===== src/rtl/alt_vipvfr131_common_stream_arbiter.sv =====
// Frame-boundary arbiter: two Avalon-ST video sources share one registered output.
// Optional ARB_DROP_STATS_EN adds saturating per-source counters of discarded stray beats.
`timescale 1ns/1ps
module alt_vipvfr131_common_stream_arbiter #(
  parameter int DATA_WIDTH = 10
) (
  input  logic                  clk,
  input  logic                  rst,
  input  logic                  in0_valid,
  output logic                  in0_ready,
  input  logic [DATA_WIDTH-1:0] in0_data,
  input  logic                  in0_sop,
  input  logic                  in0_eop,
  input  logic                  in1_valid,
  output logic                  in1_ready,
  input  logic [DATA_WIDTH-1:0] in1_data,
  input  logic                  in1_sop,
  input  logic                  in1_eop,
  input  logic                  dout_ready,
  output logic                  dout_valid,
  output logic [DATA_WIDTH-1:0] dout_data,
  output logic                  dout_sop,
  output logic                  dout_eop,
  input  logic                  enable,
  output logic                  grant_src,
  output logic                  synced,
  output logic [15:0]           drop_cnt0,
  output logic [15:0]           drop_cnt1
);
  typedef enum logic {IDLE, GRANT} state_t;

  state_t                state, state_nxt;
  logic                  rr_ptr, rr_nxt, grant_nxt, img_pkt, img_nxt, win;
  logic [1:0]            v, s, rdy, stray, req;
  logic [DATA_WIDTH-1:0] d_sel;
  logic                  sop_sel, eop_sel, acc, img_now;

  assign v   = {in1_valid, in0_valid};
  assign s   = {in1_sop, in0_sop};
  assign req = v & s;

  assign d_sel   = grant_src ? in1_data : in0_data;
  assign sop_sel = grant_src ? in1_sop  : in0_sop;
  assign eop_sel = grant_src ? in1_eop  : in0_eop;

  always_ff @(posedge clk or posedge rst)
    if (rst) begin
      state     <= IDLE;
      rr_ptr    <= 1'b0;
      grant_src <= 1'b0;
      img_pkt   <= 1'b0;
    end else begin
      state     <= state_nxt;
      rr_ptr    <= rr_nxt;
      grant_src <= grant_nxt;
      img_pkt   <= img_nxt;
    end

  always_comb begin
    state_nxt = state;
    rr_nxt    = rr_ptr;
    grant_nxt = grant_src;
    img_nxt   = img_pkt;
    rdy       = '0;
    stray     = '0;
    acc       = 1'b0;
    win       = 1'b0;
    // a sop beat decides the packet type itself, so single-beat image packets end the frame
    img_now   = sop_sel ? (d_sel[3:0] == 4'd0) : img_pkt;
    case (state)
      IDLE: begin
        stray = rst ? 2'b00 : (v & ~s);
        rdy   = stray;
        if (enable && |req) begin
          win       = (&req) ? rr_ptr : req[1];
          grant_nxt = win;
          state_nxt = GRANT;
        end
      end
      GRANT: begin
        rdy[grant_src] = ~dout_valid | dout_ready;
        acc            = v[grant_src] & rdy[grant_src];
        if (acc) begin
          img_nxt = eop_sel ? 1'b0 : img_now;
          if (eop_sel && img_now) begin
            state_nxt = IDLE;
            rr_nxt    = ~grant_src;
          end
        end
      end
      default: state_nxt = IDLE;
    endcase
  end

  assign in0_ready = rdy[0];
  assign in1_ready = rdy[1];

  always_ff @(posedge clk or posedge rst)
    if (rst) begin
      dout_valid <= 1'b0;
      dout_data  <= '0;
      dout_sop   <= 1'b0;
      dout_eop   <= 1'b0;
    end else if (acc) begin
      dout_valid <= 1'b1;
      dout_data  <= d_sel;
      dout_sop   <= sop_sel;
      dout_eop   <= eop_sel;
    end else if (dout_ready) begin
      dout_valid <= 1'b0;
    end

  assign synced = (state == IDLE) && !dout_valid;

`ifdef ARB_DROP_STATS_EN
  logic [1:0][15:0] drop_cnt;

  always_ff @(posedge clk or posedge rst)
    if (rst) drop_cnt <= '0;
    else
      for (int i = 0; i < 2; i++)
        if (stray[i] && drop_cnt[i] != 16'hFFFF) drop_cnt[i] <= drop_cnt[i] + 16'd1;

  assign drop_cnt0 = drop_cnt[0];
  assign drop_cnt1 = drop_cnt[1];
`else
  assign drop_cnt0 = 16'd0;
  assign drop_cnt1 = 16'd0;
`endif
endmodule


===== config.mk =====
export PLATFORM = asap7
export DESIGN_NAME = alt_vipvfr131_common_stream_arbiter
export DESIGN_NICKNAME = d
export VERILOG_FILES = /design/src/rtl/alt_vipvfr131_common_stream_arbiter.sv
export SDC_FILE = /design/constraint.sdc
export NUM_CORES = 1
export LEC_CHECK = 0
export ABC_CLOCK_PERIOD_IN_PS = 370
export BUFFER_PORTS_ARGS = -buffer_cell BUFx4_ASAP7_75t_R
export CORE_ASPECT_RATIO = 1.5
export CORE_UTILIZATION = 49
export CORNER = BC
export CTS_CLUSTER_DIAMETER = 5
export DETAILED_ROUTE_END_ITERATION = 8
export GPL_TIMING_DRIVEN = 0
export PLACE_DENSITY = 0.86
export SETUP_SLACK_MARGIN = 50.0
export SYNTH_ARGS = -nofsm -noshare
export SYNTH_HDL_FRONTEND = slang
export SYNTH_SLANG_ARGS = --single-unit

===== constraint.sdc =====
# times in ps, capacitances in fF
create_clock -name clk -period 370 [get_ports clk]
set_clock_uncertainty 10 [all_clocks]
set_input_delay 37 -clock clk [delete_from_list [all_inputs] [get_ports clk]]
set_output_delay 37 -clock clk [all_outputs]
set_load 5 [all_outputs]

# Yosys cells after proc, flatten, opt, wreduce, memory -nomap -nowiden
# Cells that the tools add are included.
# totals
input_bits,30
wordCells,52
output_inout_bits,49
reg_bits,17
# classes
n_bitwise,9
n_lt_le_gt_ge,2
n_mux,21
reduce_logical,12
# ops
operator,count
$mux W1,16
$mux W10,1
$and A2 B2 Y2,3
$reduce_and A2 Y1,3
$logic_and A1 B1 Y1,4
$logic_not A4 Y1,1
$pmux W2 S2,1
$not A1 Y1,3
$reduce_and A3 Y1,1
$lt A1 B2 Y1 const B,1
$mux W2,1
$not A2 Y2,1
$pmux W1 S2,1
$reduce_bool A2 Y1,1
$reduce_or A2 Y1,1
$and A1 B1 Y1,1
$demux W1 S1,1
$ge A1 B1 Y1 const B,1
$logic_not A1 Y1,1
$or A1 B1 Y1,1

# Longest topological paths before layout
# Gate-level depths: netlist of run 1.
# logic_depth
word_depth,10
depth_mapped,6
mapped_depth_nobuf,5

# Least setup slack after synthesis of run 1
# No wires, ideal clock.
# synth_timing
path_type,register -> register
start,register grant_src
end,register dout_data[0]
path_buffers,1
setup_ps,14.7
period_less_slack_ps,187.0
setup_slack_ps,183.0
required_ps,345.3
path_stages_with_launch,7
t_arrival_ps,162.3
cell_sequence,DFFASRHQNx1 > AND2x2 > AO21x1 > NAND2x1 > BUFx3 > OR2x2 > OA21x2
# synth_between
elab_chain_cells,9
elab_cells_between_ends,13
cone_classes,2 x order compare; 8 x mux; 2 x bitwise; 1 x reduce/logical
# synth_lines
item,line,source
from (decl),25,"output logic grant_src,"
from (signal assigned),55,grant_src <= grant_nxt;
$lt A1 B2 Y1 (implied by the code) or $ge A1 B1 Y1 (tied branches),81,rdy[grant_src] = ~dout_valid | dout_ready;
$logic_and A1 B1 Y1 (implied by the code),81,
$mux W1 (implied by the code),81,
$demux W1 S1,81,
$and A2 B2 Y2 (no line),n/a,
$mux W1 (implied by the code) (2 in series),82,acc = v[grant_src] & rdy[grant_src];
$and A1 B1 Y1,82,
$mux W1,70,case (state)
to (signal assigned),106,dout_data <= d_sel;
to (decl),21,"output logic [DATA_WIDTH-1:0] dout_data,"
# Several ways; a longest one is shown, not always the timed one. The select of a mux whose other input is x is not followed.
# A chain may end at the register's enable or synchronous reset.

# Worst setup path after layout of run 1
# layout_timing
start,register grant_src
end,output port in1_ready
# layout_between
elab_chain_cells,6
elab_cells_between_ends,7
cone_classes,2 x order compare; 3 x mux; 1 x bitwise; 1 x reduce/logical
# layout_lines
item,line,source
$lt A1 B2 Y1 (implied by the code) or $ge A1 B1 Y1 (tied branches),81,
$logic_and A1 B1 Y1 (implied by the code),81,
$mux W1 (implied by the code),81,
$demux W1 S1 *,81,
$and A2 B2 Y2 (no line) *,n/a,
$pmux W2 S2 *,70,
to (decl),15,"output logic in1_ready,"
# Every way passes the cells marked *; elsewhere a longest branch is shown, timed or not.

==> summary.txt, run 1 <==
Run status
  – Status: finished, final reports clean

Clock network
  – CTS max path bufs: 2
  – Postcts setup bufs: 0
  – TritonCTS clock tree: built
  – Clock sinks: 17
  – H-tree depth: 1
  – Worst-Skew Late Latency: ~33 ps
  – Cts hold-fix bufs: 0
  – Resized Gates After CTS: 0
  – Clock-pin slew on the worst setup and hold paths: approximately 23 ps
  – Clock Tree Root: BUFx2
  – CTS Buf Count: 3

Timing
  – Max Fclk: around 4300 MHz
  – Post-route setup TNS: 0 ps
  – Final setup fails: 0
  – Unrepaired setup endpoints after global routing: no
  – Final Hold Vio Count: 0
  – Tmin final: ~230 ps
  – Pins Over Slew Limit: 0
  – Rel. slew slack: between 60 and 70%
  – Crit share post-route: around 63%
  – Worst slew pin tran: ~120 ps

Placement
  – Number of port buffers: between 40 and 50
  – Placer Congestion: approximately 0.51
  – Dpl hpwl: 338 µm

Worst setup path
  – CP required: roughly 320 ps
  – Worst R2R End: dout_data[0]
  – Crit Path Max Fanout: 10
  – Crit. End Element: output port
  – CP max stage delay: approximately 60 ps
  – Setup crit start: grant_src
  – Reg2reg setup slack: roughly 170 ps
  – Slowest-stage cell, CP: DFFASRHQNx1
  – R2R cell count: 6
  – Startpoint Class: flop
  – Crit-path cells: INVx2 > BUFx6f > BUFx2 > AO21x1 > BUFx4
  – Data arrival, critical path: roughly 190 ps
  – R2r startpoint: grant_src
  – Crit path to: in1_ready
  – Critical Setup Path Class: reg2out

Synth
  – Dominant cell type by area after synthesis: DFFASRHQNx1
  – Synth top area cells: DFFASRHQNx1, BUFx2, OA21x2
  – Yosys Warn Count: 1
  – Asr flop ratio synth: between 90% and 100%
  – Seq/Total Area, Yosys: 36.4%
  – Post-Syn Instances: around 150
  – Yosys top cell area share: 36.4%
  – Yosys cell types: 24
  – Post-Syn Area: approximately 18 µm²
  – Primary FF master, synth: DFFASRHQNx1
  – Flip-flop and latch count after synthesis: 17
  – Syn avg cell area: ~0.12 µm²

Power and ir drop
  – Pwr dens: around 21,000 mW/mm²
  – Total power draw: approximately 550 µW
  – IR drop worst, VDD: slightly below 7000 µV
  – Leakage: 14.7 nW

Route
  – Post-route ant nets: 0
  – Via density: between 4 and 5
  – M3 wire length: 189 µm
  – DRT iter0 DRCs: 25
  – Max Used Layer: M5
  – WL per Instance: around 1.3 µm
  – DRT Pass-1 Iters: 2
  – Drt total wl: around 390 µm
  – DRT M2 WL: 125 µm
  – Residual DRC count: 0
  – M4 WL post-DR: 43 µm
  – Via Count: roughly 1,500

Run
  – Max Cap Viol: 0

Min path
  – Hold_sp: dout_ready
  – HP Class: in2reg
  – Min-Delay Path Depth: 2

Cells and area
  – Nets: 281
  – Antenna diodes: 0
  – Commonest non-fill, non-tap cell in the layout: BUFx4
  – Layout cell share with drive strength beyond 1: around half
  – Area grow syn2layout: 49.2%
  – Commonest cells after routing, fill and taps aside: BUFx4, BUFx2, TIELOx1, INVx1
  – Fill cells: 190

Global route
  – First-pass GRT wire length: ~620 µm
  – Tot GR Track Use: about 7.4%
  – Largest net degree at the start of global routing: 20
  – Gr ovfl total: 0
  – Number of global-route vias before repair: between 1,000 and 1,500

Die
  – Die area: between 60 and 70 µm²
  – Die H: ~9.4 µm
  – Core Area: between 30 and 40 µm²
  – # IOs: just under 80
  – Die boundary width: 6.91 µm
  – FP Rows: 26
  – Effective utilization at floorplan: between 50% and 60%
-- metrics by stage --
stage / std cells / util, % / setup WS (ps) / area, µm² / hold slack [ps]
floorplan: 200 / - / 183 / 19.8 / 22.7
global placement: 298 / 76.2 / 153 / 26.0 / 29.0
detailed placement: 298 / 76.2 / 152 / 26.0 / 29.3
CTS: 302 / 77.5 / 136 / 26.4 / 2.23
global route: 302 / 77.5 / 132 / 26.4 / 1.21
finish: 302 / 77.5 / 136 / 26.4 / 2.41
-- cell usage after synthesis, drive strengths merged (2+ instances only) --
| library cell | number |
|---|---|
| OA211 | 3 |
| BUF | 37 |
| INV | 21 |
| AOI21 | 2 |
| OR2 | 9 |
| OA21 | 13 |
| AO22 | 2 |
| AO21 | 15 |
| DFFASRHQN | 17 |
| AND2 | 13 |
| NAND2 | 4 |
| AND3 | 2 |
| OR3 | 2 |
| OAI21 | 2 |
| OR4 | 2 |
| OAI22 | 2 |
| AND4 | 4 |
-- critical path: cells and delay by family, from the launching register on --
family | cells | cell delay [ps]
compound gates | 1 | 20
buf+inv | 4 | 73
flops | 1 | 59
-- logic make-up after synthesis --
| family | synth area share, % |
|---|---|
| flops | 36.4 |
| buf+inv | 21.0 |
| simple gates | 18.3 |
| other cells | 0.494 |
| compound gates | 23.9 |
-- metal layers --
layer / vias to the layer above / track usage [%]
M1: 608 / -
M2: 735 / 13.4
M3: 120 / 15.1
M4: 41 / 3.10
M5: 0 / 4.71
M6: 0 / 0
M7: - / 0
-- sequential cells by signal, summed over array words and instances (netlist names) --
name        cells
dout_sop        1
dout_data      10
rr_ptr          1
dout_eop        1
img_pkt         1
grant_src       1
dout_valid      1
state           1
-- layout make-up --
type | count | area, µm² | share of cell area [%]
plain buffers | 37 | 2.78 | 10.5
clock buffers | 4 | 0.452 | 1.71
inverters | 21 | 0.933 | 3.53
multi-input cells | 76 | 7.46 | 28.2
flip-flops and latches | 17 | 6.44 | 24.4
well taps | 52 | 1.52 | 5.74
tie cells | 49 | 2.14 | 8.11
repair buffers | 46 | 4.69 | 17.8
-- power breakdown --
part	switching, mW	internal, mW
logic	0.182	0.177
registers	0.0188	0.116
clock network	0.0222	0.0292
total	0.223	0.322
-- how the worst min path moves through the flow --
stage / end / slack [ps]
global route: dout_valid / 1
finish: dout_valid / 2
detailed placement: dout_data[3] / 29
floorplan: dout_valid / 23
CTS: dout_valid / 2
global placement: dout_data[3] / 29
Power figures use the tool's default switching activity.
==> run 2, diff against run 1 <==
--- a/config.mk
+++ b/config.mk
@@ -5,15 +5,16 @@
 export SDC_FILE = /design/constraint.sdc
 export NUM_CORES = 1
 export LEC_CHECK = 0
-export ABC_CLOCK_PERIOD_IN_PS = 370
+export ABC_AREA = 1
+export ABC_CLOCK_PERIOD_IN_PS = 210
 export BUFFER_PORTS_ARGS = -buffer_cell BUFx4_ASAP7_75t_R
 export CORE_ASPECT_RATIO = 1.5
-export CORE_UTILIZATION = 49
+export CORE_UTILIZATION = 43
 export CORNER = BC
 export CTS_CLUSTER_DIAMETER = 5
 export DETAILED_ROUTE_END_ITERATION = 8
 export GPL_TIMING_DRIVEN = 0
-export PLACE_DENSITY = 0.86
+export PLACE_DENSITY = 0.78
 export SETUP_SLACK_MARGIN = 50.0
 export SYNTH_ARGS = -nofsm -noshare
 export SYNTH_HDL_FRONTEND = slang
==> constraint.sdc (replaced) <==
# times in ps, capacitances in fF
create_clock -name clk -period 210 [get_ports clk]
set_clock_uncertainty 10 [all_clocks]
set_input_delay 21 -clock clk [delete_from_list [all_inputs] [get_ports clk]]
set_output_delay 21 -clock clk [all_outputs]
set_load 5 [all_outputs]
==> run 2 against run 1 <==
First-iteration DRC count grew 36%. Flip-flop and latch count is the same. Largest cell class unchanged. Highest routed layer unchanged. Largest power group unchanged. Cell area grew 17%. Critical endpoint is now in0_ready.
==> summary.txt, run 2 <==
Run status
  – Status: finished, final reports clean

Placement
  – Placer Congestion: around 0.5
  – Dpl hpwl: 339 µm
  – Number of port buffers: between 40 and 50

Clock network
  – CTS max path bufs: 2
  – TritonCTS clock tree: built
  – Worst-Skew Late Latency: around 34 ps
  – H-tree depth: 1
  – Clock-pin slew on the worst setup and hold paths: 24 ps
  – Clock sinks: 17
  – Clock Tree Root: BUFx2
  – CTS Buf Count: 3

Worst setup path
  – Startpoint Class: flop
  – Data arrival, critical path: 161 ps
  – R2R cell count: 10
  – Crit Path Max Fanout: 4
  – Crit. End Element: output port
  – Worst R2R End: rr_ptr
  – CP required: about 180 ps
  – Critical Setup Path Class: reg2out
  – R2r startpoint: grant_src
  – Reg2reg setup slack: around 20 ps

Min path
  – Min-Delay Endpoint: dout_valid
  – Min-Delay Path Depth: 3
  – HP Class: in2reg
  – Hold_sp: dout_ready

Route
  – DRT Pass-1 Iters: 2
  – Via Count: approximately 1,600
  – Via density: around 4.7
  – DRT iter0 DRCs: 34
  – Residual DRC count: 0
  – WL per Instance: around 1.2 µm
  – Post-route ant nets: 0
  – Drt total wl: 425 µm

Timing
  – Final Hold Vio Count: 0
  – Rel. slew slack: approximately four fifths
  – Pins Over Slew Limit: 0
  – Worst slew pin tran: around 58 ps
  – Unrepaired setup endpoints after global routing: yes
  – Tmin final: a little under 200 ps
  – Max Fclk: 5210 MHz
  – Post-route setup TNS: 0 ps
  – Final setup fails: 0
  – Final hold slack: 0.584 ps
  – Crit share post-route: roughly nine tenths

Cells and area
  – Layout cell share with drive strength beyond 1: between 40% and 50%
  – Antenna diodes: 0
  – Most flops, register: dout_data
  – Commonest non-fill, non-tap cell in the layout: BUFx4
  – Area grow syn2layout: 54.6%
  – Multi-input gate area: 8.88 µm²
  – Commonest cells after routing, fill and taps aside: BUFx4, BUFx2, TIELOx1, INVx1, AO21x1
  – Max FFs per register: 10
  – Fill cells: about 280
  – Nets: 320
  – Register Area: 6.44 µm²

Synth
  – Count leader, synth: BUFx2
  – Synth top area cells: DFFASRHQNx1, BUFx2, AO21x1
  – Yosys Warn Count: 1
  – Post-synth top cells: BUFx2, INVx1, AO21x1
  – Flip-flop and latch count after synthesis: 17
  – Seq/Total Area, Yosys: between 30% and 40%
  – Dominant cell type by area after synthesis: DFFASRHQNx1
  – Post-Syn Instances: between 150 and 200
  – Yosys top cell area share: between 30% and 40%
  – Post-Syn Area: between 20 and 25 µm²
  – Syn avg cell area: 0.113 µm²
  – Asr flop ratio synth: 100%
  – Yosys cell types: 26
  – Primary FF master, synth: DFFASRHQNx1

Global route
  – First-pass GRT wire length: roughly 700 µm
  – Gr ovfl total: 0
  – Largest net degree at the start of global routing: 18
  – Number of global-route vias before repair: 1,612
  – Tot GR Track Use: approximately 6.7%

Die
  – Core Area: 44.6 µm²
  – # IOs: just under 80
  – Effective utilization at floorplan: 44.9%
  – FP Rows: 30
  – Die boundary width: approximately 7.6 µm
  – Die H: roughly 10 µm
  – Die area: just under 80 µm²

Power and ir drop
  – IR drop worst, VDD: 13,500 µV
  – Leakage: between 15 and 20 nW
  – Total power draw: 1.16 mW
  – Pwr dens: 37,500 mW/mm²

Run
  – Max Cap Viol: 0
run 2: routing by layer:
| metal | vias up | wire length, µm | global-route usage, % |
|---|---|---|---|
| M3 | 114 | 213 | 14.5 |
| M1 | 678 | - | - |
| M6 | 0 | 0 | 0 |
| M7 | - | 0 | 0 |
| M4 | 44 | 49 | 2.51 |
| M5 | 0 | 39 | 3.55 |
| M2 | 790 | 123 | 12.2 |
run 2: where the power goes:
part           switching, mW  leakage [nW]  internal (mW)  total [mW]
registers             0.0392          1.94          0.197       0.236
clock network         0.0422         0.359         0.0515      0.0937
logic                  0.416          15.2          0.413       0.830
run 2: what timing repair did:
item | 4_1_cts | 5_1_grt
setup buffers | 12 | 1
cloned | 1 | 0
pin swaps | 5 | 5
resized for setup | 16 | 2
setup endpoints to repair | 19 | 20
hold endpoints to repair | 17 | 0
hold buffers | 1 | 0
run 2: worst max-delay path, stage by stage, from the launching register on:
cell	delay [ps]
DFFASRHQNx1	45
BUFx6f	18
BUFx12f	14
BUFx12f	12
AO32x1	21
BUFx6f	15
run 2: through the flow:
| step | cell area, µm² | setup WS [ps] | util (%) | std cells |
|---|---|---|---|---|
| after detailed placement | 28.5 | 19.7 | 64.0 | 330 |
| after global routing | 31.0 | 14.3 | 69.4 | 349 |
| after global placement | 28.5 | 21.5 | 64.0 | 330 |
| final | 31.0 | 18.0 | 69.4 | 349 |
| after CTS | 30.7 | 17.4 | 68.9 | 348 |
| after floorplan | 22.1 | 38.7 | - | 224 |
run 2: final cells by class:
type / count / share of cell area [%]
Timing Repair Buffer: 61 / 20.9
Clock buffer: 4 / 1.46
Sequential cell: 17 / 20.8
Tie cell: 49 / 6.92
Inverter: 31 / 4.66
Buffer: 38 / 10.9
Tap cell: 60 / 5.65
Multi-Input combinational cell: 89 / 28.7
run 2: how the worst max path moves through the flow:
stage | from | to | slack (ps) | cells after the start
after floorplan | grant_src | rr_ptr | 39 | 9
final | grant_src | in0_ready | 18 | 5
after global placement | rst | in1_ready | 21 | 5
after global routing | grant_src | in0_ready | 14 | 5
after CTS | grant_src | in0_ready | 17 | 5
after detailed placement | rst | in1_ready | 20 | 5
run 2: logic make-up (layout without fill, tap and decap cells):
family | after synthesis | in the layout | synth area share (%)
AOI/OAI and AO/OA | 33 | 33 | 16.2
and+or+nand+nor | 56 | 56 | 27.9
other | 2 | 49 | 0.437
DFF | 17 | 17 | 32.2
buffers and inverters | 69 | 134 | 23.3
==> run 3, diff against run 2 <==
--- a/config.mk
+++ b/config.mk
@@ -15,6 +15,7 @@
 export DETAILED_ROUTE_END_ITERATION = 8
 export GPL_TIMING_DRIVEN = 0
 export PLACE_DENSITY = 0.78
+export RECOVER_POWER = 100
 export SETUP_SLACK_MARGIN = 50.0
 export SYNTH_ARGS = -nofsm -noshare
 export SYNTH_HDL_FRONTEND = slang
==> run 3 against run 2 <==
Non-clock buffer count unchanged. Cell count stayed put. Global-route usage is the same. Largest cell class unchanged. Highest routed layer unchanged.
==> summary.txt, run 3 (synthesized netlist as in run 2, its figures left out) <==
Run status
  – Status: finished, final reports clean

Cells and area
  – Antenna diodes: 0
  – Max FFs per register: 10
  – Commonest non-fill, non-tap cell in the layout: BUFx2
  – Area grow syn2layout: 52.4%
  – Fin util: between 60 and 70%
  – Fill cells: approximately 290
  – Nets: between 300 and 400
  – Most flops, register: dout_data
  – Layout Cells excl Fill: approximately 350
  – Commonest cells after routing, fill and taps aside: BUFx2, BUFx4, TIELOx1, INVx1, AO21x1
  – Register Area: 6.44 µm²
  – Layout cell share with drive strength beyond 1: between 40% and 50%
  – Multi-input gate area: ~9 µm²

Min path
  – Hold_sp: dout_ready
  – HP Class: in2reg

Timing
  – Final setup fails: 0
  – Final setup margin: 14.0 ps
  – Unrepaired setup endpoints after global routing: yes
  – Crit share post-route: between 90 and 100%
  – Worst slew pin tran: roughly 58 ps
  – Final Hold Vio Count: 0
  – Rel. slew slack: just over 80%
  – Pins Over Slew Limit: 0
  – Max Fclk: 5100 MHz
  – Post-route setup TNS: 0 ps
  – Tmin final: between 150 and 200 ps
  – Final hold slack: about 0.94 ps

Route
  – Via Count: around 1,600
  – DRT Pass-1 Iters: 2
  – M4 WL post-DR: 49 µm
  – Via density: between 4 and 5
  – DRT iter0 DRCs: 54
  – M3 wire length: roughly 210 µm
  – Drt total wl: about 420 µm
  – Residual DRC count: 0
  – Post-route ant nets: 0
  – WL per Instance: about 1.2 µm
  – DRT M2 WL: roughly 120 µm

Worst setup path
  – Crit-path cells: BUFx6f > BUFx12f > BUFx12f > BUFx2 > OAI21x1 > NOR3x1 > AOI21x1 > OAI21x1 > NAND2x2
  – CP required: about 220 ps
  – Data arrival, critical path: 210 ps
  – Critical Setup Path Class: reg2reg
  – Startpoint Class: flop
  – Slowest-stage cell, CP: DFFASRHQNx1
  – Delay-heaviest family, CP: buffers and inverters
  – Setup crit start: grant_src
  – Crit Path Max Fanout: 9
  – CP max stage delay: approximately 45 ps
  – Buf/Inv on CP: 4
  – Crit. End Element: flop
  – R2r startpoint: grant_src

Run
  – Max Cap Viol: 0

Clock network
  – Clock-pin slew on the worst setup and hold paths: roughly 24 ps
  – Clock sinks: 17
  – H-tree depth: 1
  – TritonCTS clock tree: built
  – CTS max path bufs: 2
  – Clock Tree Root: BUFx2
  – CTS Buf Count: 3
  – Worst-Skew Late Latency: about 34 ps

Global route
  – Tot GR Track Use: 6.74%
  – First-pass GRT wire length: between 600 and 700 µm
  – Number of global-route vias before repair: approximately 1,600
  – Largest net degree at the start of global routing: 18
  – Gr ovfl total: 0

Placement
  – Dpl hpwl: approximately 340 µm
  – Placer Congestion: around 0.50
  – Number of port buffers: 46
  – Cell count after placement: 330
  – Place WS: slightly below 20 ps

Power and ir drop
  – Pwr dens: between 30,000 and 40,000 mW/mm²
  – Psw: between 400 and 500 µW
  – IR drop worst, VDD: between 10,000 and 15,000 µV
  – P_int: between 600 and 700 µW
  – Reg power frac: roughly a fifth
  – Switching Share: between 40 and 50%
  – Comb pwr share: 70.6%
  – Leakage: approximately 17 nW
  – Clock Power Share: a little over 8%

Die
  – Effective utilization at floorplan: approximately 45%
  – FP Rows: 30
  – Die H: 10.4 µm
  – Core Area: 44.6 µm²
  – Die boundary width: about 7.6 µm
  – # IOs: 79
  – Die area: 78.4 µm²
-- run 3: changes by cell type in the layout (fill, tap and decap cells not counted) --
cell	delta
BUFx3	-5
AND2x2	+1
AND2x4	-1
BUFx6f	-4
INVx2	-1
INVx1	+1
BUFx2	+9
-- run 3: power by group through the flow --
stage	clock network, mW	logic [mW]	registers, mW
after floorplan	0	0.553	0.238
after global placement	0	0.711	0.242
after detailed placement	0	0.713	0.242
after CTS	0.0936	0.821	0.237
after global routing	0.0971	0.823	0.240
final	0.0933	0.791	0.236
-- run 3: worst paths after layout --
| kind | endpoint | slack (ps) | cells after the start |
|---|---|---|---|
| worst max register to register | rr_ptr | 14 | 9 |
| max in group asynchronous | dout_data[6] | 165 | 3 |
| worst min register to register | rr_ptr | 37 | 3 |
| min in group asynchronous | dout_valid | 8 | 3 |
| worst min-delay path | dout_valid | 0.9 | 3 |
| worst max-delay path | rr_ptr | 14 | 9 |
-- run 3: worst min-delay path, cell delays in order --
cell and delay [ps]:
BUFx4 14, OR2x2 17, NAND2x1 7
-- run 3: per-layer routing --
metal | vias up | global-route usage (%) | part of all wire, %
M4 | 41 | 2.51 | 12
M6 | 0 | 0 | 0
M2 | 774 | 12.2 | 29
M7 | - | 0 | 0
M3 | 113 | 14.5 | 51
M1 | 678 | - | -
M5 | 0 | 3.55 | 8.5
-- run 3: stage by stage --
step	instance area [µm²]	total power, mW
CTS	30.7	1.15
detailed placement	28.5	0.955
global route	30.5	1.16
finish	30.5	1.12
global placement	28.5	0.953
floorplan	22.1	0.791
-- run 3: layout make-up --
type	instances	area share [%]
buffer	38	10.8
timing repair buffer	61	20.2
tap	60	5.73
tie	49	7.02
clock buffer	4	1.48
sequential	17	21.1
multi-input combinational	89	28.9
inverter	31	4.68
-- run 3: repair_timing --
item                                    in CTS  in global routing
hold endpoints to repair                    17                  0
pin swaps                                    5                  5
gates cloned                                 1                  0
hold buffers                                 1                  0
endpoints found under the setup margin      19                 20
setup buffers                               12                  1
gates resized for setup                     16                  2
